### src/rtl/riscv_pkg.sv
// Shared definitions for the instruction-fetch front end.
//   XLEN             - architectural register / address width
//   DEFAULT_RESET_PC - PC the core starts from unless overridden
//   PC_INC           - sequential fetch stride (one 32-bit instruction)
//   state_t          - fetch sequencer state encoding (2-bit)
//   is_aligned()     - true when an address is on a 4-byte boundary
package riscv_pkg;

  localparam int XLEN = 32;

  localparam logic [XLEN-1:0] DEFAULT_RESET_PC = 32'h0000_0000;
  localparam logic [XLEN-1:0] PC_INC           = 32'd4;

  typedef enum logic [1:0] {
    FETCH = 2'd0,  // request outstanding (or about to be raised) at pc
    HOLD  = 2'd1,  // instruction presented to decode, waiting for hand-off
    FLUSH = 2'd2,  // wrong-path kill window after a redirect
    TRAP  = 2'd3   // misaligned target seen; parked until reset
  } state_t;

  function automatic logic is_aligned(input logic [XLEN-1:0] addr);
    return addr[1:0] == 2'b00;
  endfunction

endpackage

### src/rtl/fetch_sequencer.sv
// Owns the architectural PC and sequences instruction fetch for a
// single-issue core: one req/ack read at a time, one instruction held for
// decode at a time, redirects applied with a timed flush, misaligned
// targets trapped.
//
// Ports:
//   clk, reset                 - rising-edge clock, synchronous active-high reset
//   imem_req / imem_addr       - fetch request, held with a stable address until ack
//   imem_ack / imem_rdata      - read response, only honoured while imem_req is high
//   if_valid/if_instr/if_pc    - instruction presented to decode
//   id_ready, stall            - decode accepts when id_ready && !stall
//   redirect_valid/redirect_pc - taken branch/jump from the branch-resolution unit
//   flush_out                  - kill for decode/execute, FLUSH_CYCLES long
//   trap / trap_pc             - sticky misaligned-target trap and its target
//
// FLUSH_CYCLES must be >= 1; it covers the branch unit's registered latency.
module fetch_sequencer
  import riscv_pkg::*;
#(
  parameter logic [XLEN-1:0] RESET_PC     = DEFAULT_RESET_PC,
  parameter int              FLUSH_CYCLES = 2
) (
  input  logic            clk,
  input  logic            reset,
  output logic            imem_req,
  output logic [XLEN-1:0] imem_addr,
  input  logic            imem_ack,
  input  logic [XLEN-1:0] imem_rdata,
  output logic            if_valid,
  output logic [XLEN-1:0] if_instr,
  output logic [XLEN-1:0] if_pc,
  input  logic            id_ready,
  input  logic            stall,
  input  logic            redirect_valid,
  input  logic [XLEN-1:0] redirect_pc,
  output logic            flush_out,
  output logic            trap,
  output logic [XLEN-1:0] trap_pc
);

  // Counter holds FLUSH_CYCLES-1 down to 0, so clog2(FLUSH_CYCLES) bits suffice.
  localparam int CNT_W = (FLUSH_CYCLES > 1) ? $clog2(FLUSH_CYCLES) : 1;
  localparam logic [CNT_W-1:0] FLUSH_LOAD = CNT_W'(FLUSH_CYCLES - 1);

  state_t            state_q,  state_d;
  logic [XLEN-1:0]   pc_q,     pc_d;
  logic              req_q,    req_d;
  logic              valid_q,  valid_d;
  logic [XLEN-1:0]   instr_q,  instr_d;
  logic [XLEN-1:0]   ifpc_q,   ifpc_d;
  logic              flush_q,  flush_d;
  logic              trap_q,   trap_d;
  logic [XLEN-1:0]   trap_pc_q, trap_pc_d;
  logic [CNT_W-1:0]  cnt_q,    cnt_d;

  logic transfer;

  // Decode takes the held instruction this cycle.
  assign transfer = valid_q && id_ready && !stall;

  // Next-state and next-output logic.
  always_comb begin
    // NOTE: every target gets a default before any branch, so no path can
    // leave a value unassigned and infer a latch.
    state_d   = state_q;
    pc_d      = pc_q;
    req_d     = req_q;
    valid_d   = valid_q;
    instr_d   = instr_q;
    ifpc_d    = ifpc_q;
    flush_d   = flush_q;
    trap_d    = trap_q;
    trap_pc_d = trap_pc_q;
    cnt_d     = cnt_q;

    unique case (state_q)
      FETCH: begin
        // Ack only counts while our request is actually on the bus; a late
        // ack for an abandoned request is ignored.
        if (req_q && imem_ack) begin
          instr_d = imem_rdata;
          ifpc_d  = pc_q;
          valid_d = 1'b1;
          pc_d    = pc_q + PC_INC;  // wraps modulo 2^32
          req_d   = 1'b0;
          state_d = HOLD;
        end else begin
          req_d   = 1'b1;
        end
      end
      HOLD: begin
        if (transfer) begin
          valid_d = 1'b0;
          req_d   = 1'b1;
          state_d = FETCH;
        end
      end
      FLUSH: begin
        if (cnt_q == '0) begin
          flush_d = 1'b0;
          req_d   = 1'b1;
          state_d = FETCH;
        end else begin
          cnt_d   = cnt_q - CNT_W'(1);
        end
      end
      TRAP: begin
        // Parked: only reset leaves this state.
      end
      default: state_d = TRAP;
    endcase

    // A redirect overrides whatever the state logic chose, including a
    // coincident capture: the fetched word is dropped and the held
    // instruction registers keep their old contents.
    if (redirect_valid && (state_q != TRAP)) begin
      instr_d = instr_q;
      ifpc_d  = ifpc_q;
      valid_d = 1'b0;
      req_d   = 1'b0;
      if (is_aligned(redirect_pc)) begin
        pc_d    = redirect_pc;
        flush_d = 1'b1;
        cnt_d   = FLUSH_LOAD;
        state_d = FLUSH;
      end else begin
        pc_d      = pc_q;
        flush_d   = 1'b0;
        trap_d    = 1'b1;
        trap_pc_d = redirect_pc;
        state_d   = TRAP;
      end
    end
  end

  // State and output registers.
  always_ff @(posedge clk) begin
    // NOTE: sequential state uses non-blocking assignments so every register
    // samples the pre-edge values regardless of statement order.
    if (reset) begin
      state_q   <= FETCH;
      pc_q      <= RESET_PC;
      req_q     <= 1'b0;
      valid_q   <= 1'b0;
      instr_q   <= '0;
      ifpc_q    <= '0;
      flush_q   <= 1'b0;
      trap_q    <= 1'b0;
      trap_pc_q <= '0;
      cnt_q     <= '0;
    end else begin
      state_q   <= state_d;
      pc_q      <= pc_d;
      req_q     <= req_d;
      valid_q   <= valid_d;
      instr_q   <= instr_d;
      ifpc_q    <= ifpc_d;
      flush_q   <= flush_d;
      trap_q    <= trap_d;
      trap_pc_q <= trap_pc_d;
      cnt_q     <= cnt_d;
    end
  end

  // pc only changes on a capture or redirect, both of which drop the
  // request, so the registered pc doubles as a stable fetch address.
  assign imem_addr = pc_q;
  assign imem_req  = req_q;
  assign if_valid  = valid_q;
  assign if_instr  = instr_q;
  assign if_pc     = ifpc_q;
  assign flush_out = flush_q;
  assign trap      = trap_q;
  assign trap_pc   = trap_pc_q;

endmodule

### config.mk
export PLATFORM = ihp-sg13g2
export DESIGN_NAME = fetch_sequencer
export DESIGN_NICKNAME = d
export VERILOG_FILES = /design/src/rtl/riscv_pkg.sv /design/src/rtl/fetch_sequencer.sv
export SDC_FILE = /design/constraint.sdc
export NUM_CORES = 1
export LEC_CHECK = 0
export ABC_AREA = 1
export CELL_PAD_IN_SITES_DETAIL_PLACEMENT = 0
export CELL_PAD_IN_SITES_GLOBAL_PLACEMENT = 1
export CORE_MARGIN = 20
export CORE_UTILIZATION = 40
export CTS_CLUSTER_DIAMETER = 100
export DETAILED_ROUTE_END_ITERATION = 10
export DONT_BUFFER_PORTS = 1
export GPL_TIMING_DRIVEN = 0
export PLACE_DENSITY_LB_ADDON = 0.3
export SKIP_CTS_REPAIR_TIMING = 1
export SLEW_MARGIN = 20
export SYNTH_ARGS = -nofsm -noshare
export SYNTH_HDL_FRONTEND = slang
export SYNTH_SLANG_ARGS = --single-unit
### constraint.sdc
create_clock -name clk -period 3.77 [get_ports clk]
set_input_delay 0.5655 -clock clk [delete_from_list [all_inputs] [get_ports clk]]
set_output_delay 0.5655 -clock clk [all_outputs]
set_load 0.1 [all_outputs]
==> impl_metrics.ini, run 1 <==
[die]
io_pins = 202
core_um2 = 27400
die_w_um = 209
die-height_um = 209
well_tap_count = 0
die_area_um2 = 43600
num_rows = 43
initial_utilization_pct = 41.6

[drt]
detail_route.vias_per_cell = 5.71
metal3WireLength_um = 14200
wire_per_inst_um = 32.7
detailedRoute.firstPassIterationCount = 4
metal2Wirelength_um = 15900
detail_route.drc_violations = 0
dr_total_vias = 5366
metal4_length_um = 662
first_iter_violations = 225
drt-total-wl_um = 30700
drt.antenna.violating_nets = 0

[synthesis]
syn_area_um2 = 11400
synth_sequential_area_ratio_pct = 58.1
synth.most_common_cell = sg13g2_a21oi_1
ys_dominant_reg_cell = sg13g2_dfrbpq_1
yosys_register_bits = 135
ys_types = 25
synthDominantAreaCellType = sg13g2_dfrbpq_1
synth_common_cells = sg13g2_a21oi_1 (149), sg13g2_dfrbpq_1 (135), sg13g2_o21ai_1 (124)
synth.top_cell.area_share_pct = 58.1
postSynthAreaPerCell_um2 = 16.2
synthesis.instances = 704
synth_warnings = 1
synth_top_cells_by_area = sg13g2_dfrbpq_1 (58%), sg13g2_a21oi_1 (12%), sg13g2_o21ai_1 (9.9%)

[run_status]
failed_checks = max-fanout violations
outcome = finished with violations

[clock_network]
clockBufferDepth = 3
clock-sinks = 135
tritoncts_clock_tree = built
cts_buffer_count = 49
clk-insertion-delay-late_ps = 370
path_clk_slew_ps = 30
htreeDepth = 5
clock_tree.root_cell = sg13g2_buf_8

[global_routing]
grt_use_total_pct = 9.49
antenna_found_initial = 0
grt_pass1_vias = 5668
grt_max_degree = 17
grt_pass1_wl_um = 44700
globalRoute.totalOverflow = 0

[setup_path]
path_class = register to register
path_max_fanout = 5
critical_path.startpoint_type = register
cp_data_arrival_time_ps = 3390
worst_ep_required_time_ps = 4020
endpoint_kind = register

[timing]
achievable-frequency_ghz = 0.319
timing.final.max_slew_violations = 0
drv_fanout = 1
fin_hold_ws_ps = 302
setup_violations = 0
share_of_the_cycle_needed_by_the_critical_path_after_routing_pct = 83.3
fin_tns_setup_ps = 0
max_slew.worst_pin.slew_ps = 570
final.setup_skew_ps = 5.51
rsz0062_at_grt = false
fin_crit_ps = 3140
relSlewSlack_pct = 77.3
finalHoldViolCount = 0

[power_and_ir_drop]
switching_share_pct = 21.5
clockPowerShare_pct = 41.9
power-per-cell-area_nw_per_um2 = 299
sequentialPowerShare_pct = 53.8
power_frac_comb_pct = 4.3
leakage_nw = 883
worst_ir_drop_vdd_mv = 5.13
cellInternalPower_w = 0.00334
power.net_switching_w = 0.000916

[final_layout]
post_route_cells_drive_above_1_share_pct = 7.13
nets = 1005
syn_to_final_growth_pct = 25.0
num_antenna_cells = 0

[placement]
gpl.final_weighted_congestion = 0.549
port_buffers = 0
hpwl_um = 25500

[flow_run]
maxCapViolations = 0

[hold_path]
holdCritPathClass = input pin to register
==> worst paths after layout <==
path / startpoint / end / slack [ps] / depth (start not counted)
worst max-delay path: imem_addr[3]$_SDFFE_PP0P_ / imem_addr[31]$_SDFFE_PP0P_ / 630 / 16
worst max register to register: imem_addr[3]$_SDFFE_PP0P_ / imem_addr[31]$_SDFFE_PP0P_ / 630 / 16
worst min-delay path: redirect_pc[7] / trap_pc[7]$_SDFFE_PP0P_ / 300 / 2
worst min register to register: cnt_q$_SDFF_PP0_ / cnt_q$_SDFF_PP0_ / 340 / 2
==> cell families (layout without fill, tap and decap cells) <==
kind of cell	after synthesis	after routing	share of synthesized area [%]
other cells	1	135	0.0637
simple gates	110	110	8.11
flops	135	135	58.1
buf+inv	161	263	9.06
compound gates	287	287	23.4
xor+xnor	10	10	1.27
==> power groups by stage <==
| stage | sequential, W | clock, W | combinational, W |
|---|---|---|---|
| 6_report | 0.00229 | 0.00178 | 0.000185 |
| 5_1_grt | 0.00230 | 0.00188 | 0.000212 |
| 4_1_cts | 0.00229 | 0.00180 | 0.000184 |
| 3_5_place_dp | 0.00231 | 0 | 0.000183 |
| 3_3_place_gp | 0.00231 | 0 | 0.000163 |
| 2_1_floorplan | 0.00229 | 0 | 0.000123 |
==> flip-flops by register name, indices dropped and copies added, names as in the netlist <==
name	flops
imem_addr	32
if_valid	1
trap_pc	32
imem_req	1
state_q	2
flush_out	1
if_pc	32
trap	1
cnt_q	1
if_instr	32
==> stage by stage <==
stage | worst slack [ps] | area, µm² | instances | total power [W] | utilization [%]
after detailed placement | 638 | 12700 | 884 | 0.00249 | 46.4
final | 630 | 14200 | 940 | 0.00426 | 52.0
after floorplan | 1280 | 12400 | 838 | 0.00241 | -
after CTS | 625 | 14200 | 940 | 0.00428 | 52.0
after global routing | 362 | 14200 | 940 | 0.00439 | 52.0
after global placement | 698 | 12400 | 838 | 0.00247 | 45.1
==> cell usage in the layout (no fill, tap or decap) <==
| master | instances |
|---|---|
| sg13g2_and2_1 | 1 |
| sg13g2_a22oi_1 | 2 |
| sg13g2_nand3b_1 | 4 |
| sg13g2_nand2_2 | 1 |
| sg13g2_nand4_1 | 2 |
| sg13g2_xnor2_1 | 10 |
| sg13g2_a21o_1 | 2 |
| sg13g2_nor2_1 | 21 |
| sg13g2_buf_8 | 34 |
| sg13g2_nand2_1 | 51 |
| sg13g2_nand3_1 | 8 |
| sg13g2_nand2b_1 | 4 |
| sg13g2_buf_4 | 6 |
| sg13g2_tiehi | 135 |
| sg13g2_buf_1 | 88 |
| sg13g2_a21oi_1 | 149 |
| sg13g2_buf_16 | 16 |
| sg13g2_nor3_2 | 5 |
| sg13g2_dfrbpq_1 | 135 |
| sg13g2_o21ai_1 | 124 |
| sg13g2_nor2b_1 | 7 |
| sg13g2_a21oi_2 | 1 |
| sg13g2_inv_1 | 115 |
| sg13g2_a221oi_1 | 9 |
| sg13g2_nor3_1 | 6 |
| sg13g2_inv_2 | 4 |
==> metal layers <==
metal   vias to the layer above  global-route usage, %  share of wire, %
Metal5                        -                      0                 0
Metal4                        0                  0.113               2.2
Metal3                       91                   15.8                46
Metal2                     2475                   22.8                52
Metal1                     2800                      -                 -
==> final cells by class <==
| type | count | area, µm² |
|---|---|---|
| Buffer | 49 | 415 |
| Clock buffer | 49 | 1500 |
| Clock inverter | 7 | 38.1 |
| Fill cell | 1604 | 13100 |
| Inverter | 112 | 617 |
| Multi-Input combinational cell | 407 | 3740 |
| Sequential cell | 135 | 6610 |
| Tie cell | 135 | 980 |
| Timing Repair Buffer | 46 | 334 |
==> worst max-delay path: stages, from the launching register on <==
cell	delay [ps]
sg13g2_dfrbpq_1	510
sg13g2_nand2_2	170
sg13g2_nor3_2	140
sg13g2_nand4_1	250
sg13g2_nor3_2	190
sg13g2_nand4_1	290
sg13g2_nor3_2	200
sg13g2_nand3_1	300
sg13g2_nor3_2	210
sg13g2_nand3_1	130
sg13g2_buf_4	130
sg13g2_nor3_2	140
sg13g2_nand2_1	80
sg13g2_nand2_1	50
sg13g2_nand3_1	100
sg13g2_nand2_1	60
sg13g2_a21oi_2	50
(Power assumes the default switching activity.)
==> run 2: changes to the inputs <==
clock period = 3 ns   (was 3.77 ns; I/O delays follow)
==> impl_metrics.ini, run 2 (synthesized netlist as in run 1, its figures left out) <==
[clock_network]
clk-insertion-delay-late_ps = 370
tritoncts_clock_tree = built
clock_tree.root_cell = sg13g2_buf_8
htreeDepth = 5
cts_buffer_count = 49
path_clk_slew_ps = 20
clock-sinks = 135
clockBufferDepth = 3

[timing]
drv_fanout = 1
max_slew.worst_pin.slew_ps = 546
rsz0062_at_grt = false
achievable-frequency_ghz = 0.367
final.setup_skew_ps = 5.22
share_of_the_cycle_needed_by_the_critical_path_after_routing_pct = 90.8
fin_hold_ws_ps = 187
fin_crit_ps = 2720
relSlewSlack_pct = 78.2
timing.final.max_slew_violations = 0
finalHoldViolCount = 0
setup_violations = 0

[die]
die-height_um = 209
io_pins = 202
die_area_um2 = 43600
core_um2 = 27400
initial_utilization_pct = 41.6
num_rows = 43
well_tap_count = 0
die_w_um = 209

[drt]
metal2Wirelength_um = 16100
detail_route.drc_violations = 0
drt-total-wl_um = 30800
metal4_length_um = 466
first_iter_violations = 211
dr_total_vias = 5401
detail_route.vias_per_cell = 5.72
detailedRoute.firstPassIterationCount = 4
metal3WireLength_um = 14200
wire_per_inst_um = 32.6
drt.antenna.violating_nets = 0

[final_layout]
syn_to_final_growth_pct = 25.5
post_route_cells_drive_above_1_share_pct = 7.94
num_antenna_cells = 0
utilization_pct = 52.2
finish.cell_count_without_fillers = 945
layout.cells.most_common = sg13g2_a21oi_1
area_occupied_by_multi_input_gates_um2 = 3740
fin_area_um2 = 14300
layout.area.seq_um2 = 6620
fillCellCount = 1601
most-common-layout-cells = sg13g2_a21oi_1 (149), sg13g2_tiehi (135), sg13g2_dfrbpq_1 (129)
nets = 1010

[power_and_ir_drop]
power_frac_comb_pct = 4.3
cellInternalPower_w = 0.00420
switching_share_pct = 21.5
sequentialPowerShare_pct = 53.8
worst_ir_drop_vdd_mv = 6.44
clockPowerShare_pct = 41.9
power.net_switching_w = 0.00115
power-per-cell-area_nw_per_um2 = 375
leakage_nw = 881

[run_status]
outcome = finished with violations
failed_checks = max-fanout violations

[placement]
dp.cells = 884
place_area_um2 = 12700
hpwl_um = 25500
port_buffers = 0
gpl.final_weighted_congestion = 0.549

[global_routing]
grt_pass1_wl_um = 44700
antenna_found_initial = 0
grt_max_degree = 17
globalRoute.totalOverflow = 0
grt_pass1_vias = 5668
grt_use_total_pct = 9.49

[flow_run]
maxCapViolations = 0

[setup_path]
cp_num_buf_inv = 3
worst_ep_required_time_ps = 3250
crit_chain = nand2_2 > nor3_2 > nand4_1 > nor3_2 > nand4_1 > buf_2 > nor3_2 > nand3_1 > buf_4 > nor3_2 > nand3_1 > buf_4 > nor3_2 > nand2_1 > nand2_1 > nand3_1 > nand2_1 > a21oi_2
cp_top_family = simple AND/OR/NAND/NOR gates
r2r_setup_slack_ps = 280
cp_data_arrival_time_ps = 2970
max_stage_delay_ps = 360
cpMaxStageDelayCell = sg13g2_dfrbpq_2
crit_start = imem_addr[3]$_SDFFE_PP0P_
path_class = register to register
cp.depth = 18
worstRegToRegCells = 18
path_max_fanout = 5
worstReg2RegStart = imem_addr[3]$_SDFFE_PP0P_
critPathMostFrequentCell = sg13g2_nor3_2
endpoint_kind = register
critical_path.startpoint_type = register

[hold_path]
worstHoldStart = imem_rdata[10]
holdCritPathClass = input pin to register
min_delay_path_depth = 2
[run 2: cell count changes in the layout (fill, tap and decap cells not counted), sizes merged]
cell and change:
buf +5
[run 2: path summary, 6_finish.rpt]
check,to
hold reg to reg,cnt_q$_SDFF_PP0_
setup reg to reg,imem_addr[31]$_SDFFE_PP0P_
setup / recovery,imem_addr[31]$_SDFFE_PP0P_
hold / removal,if_instr[10]$_SDFFE_PP0P_
[run 2: through the flow]
step	power (W)	TNS, ps	setup WS, ps
3_3_place_gp	0.00310	-119	-72.3
4_1_cts	0.00538	-299	-145
5_1_grt	0.00552	0	54.5
6_report	0.00535	0	277
3_5_place_dp	0.00313	-264	-132
2_1_floorplan	0.00303	0	510
[run 2: final cells by class]
| cell class | count | share of cell area (%) |
|---|---|---|
| clock buffers | 49 | 10.5 |
| repair buffers | 51 | 2.65 |
| multi-input cells | 407 | 26.1 |
| clock inverters | 7 | 0.267 |
| plain buffers | 49 | 2.91 |
| tie cells | 135 | 6.85 |
| flip-flops and latches | 135 | 46.3 |
| inverters | 112 | 4.32 |
[run 2: routing by layer]
layer | track usage (%) | part of all wire (%) | up-vias
Metal5 | 0 | 0.026 | -
Metal4 | 0.113 | 1.5 | 4
Metal3 | 15.8 | 46 | 97
Metal2 | 22.8 | 52 | 2490
Metal1 | - | - | 2810
[run 2: power groups by stage]
stage                     combinational (W)  clock (W)  sequential (W)
after detailed placement           0.000230          0         0.00290
after global routing               0.000267    0.00236         0.00289
after global placement             0.000205          0         0.00290
after floorplan                    0.000155          0         0.00287
final                              0.000233    0.00224         0.00288
after CTS                          0.000231    0.00227         0.00288
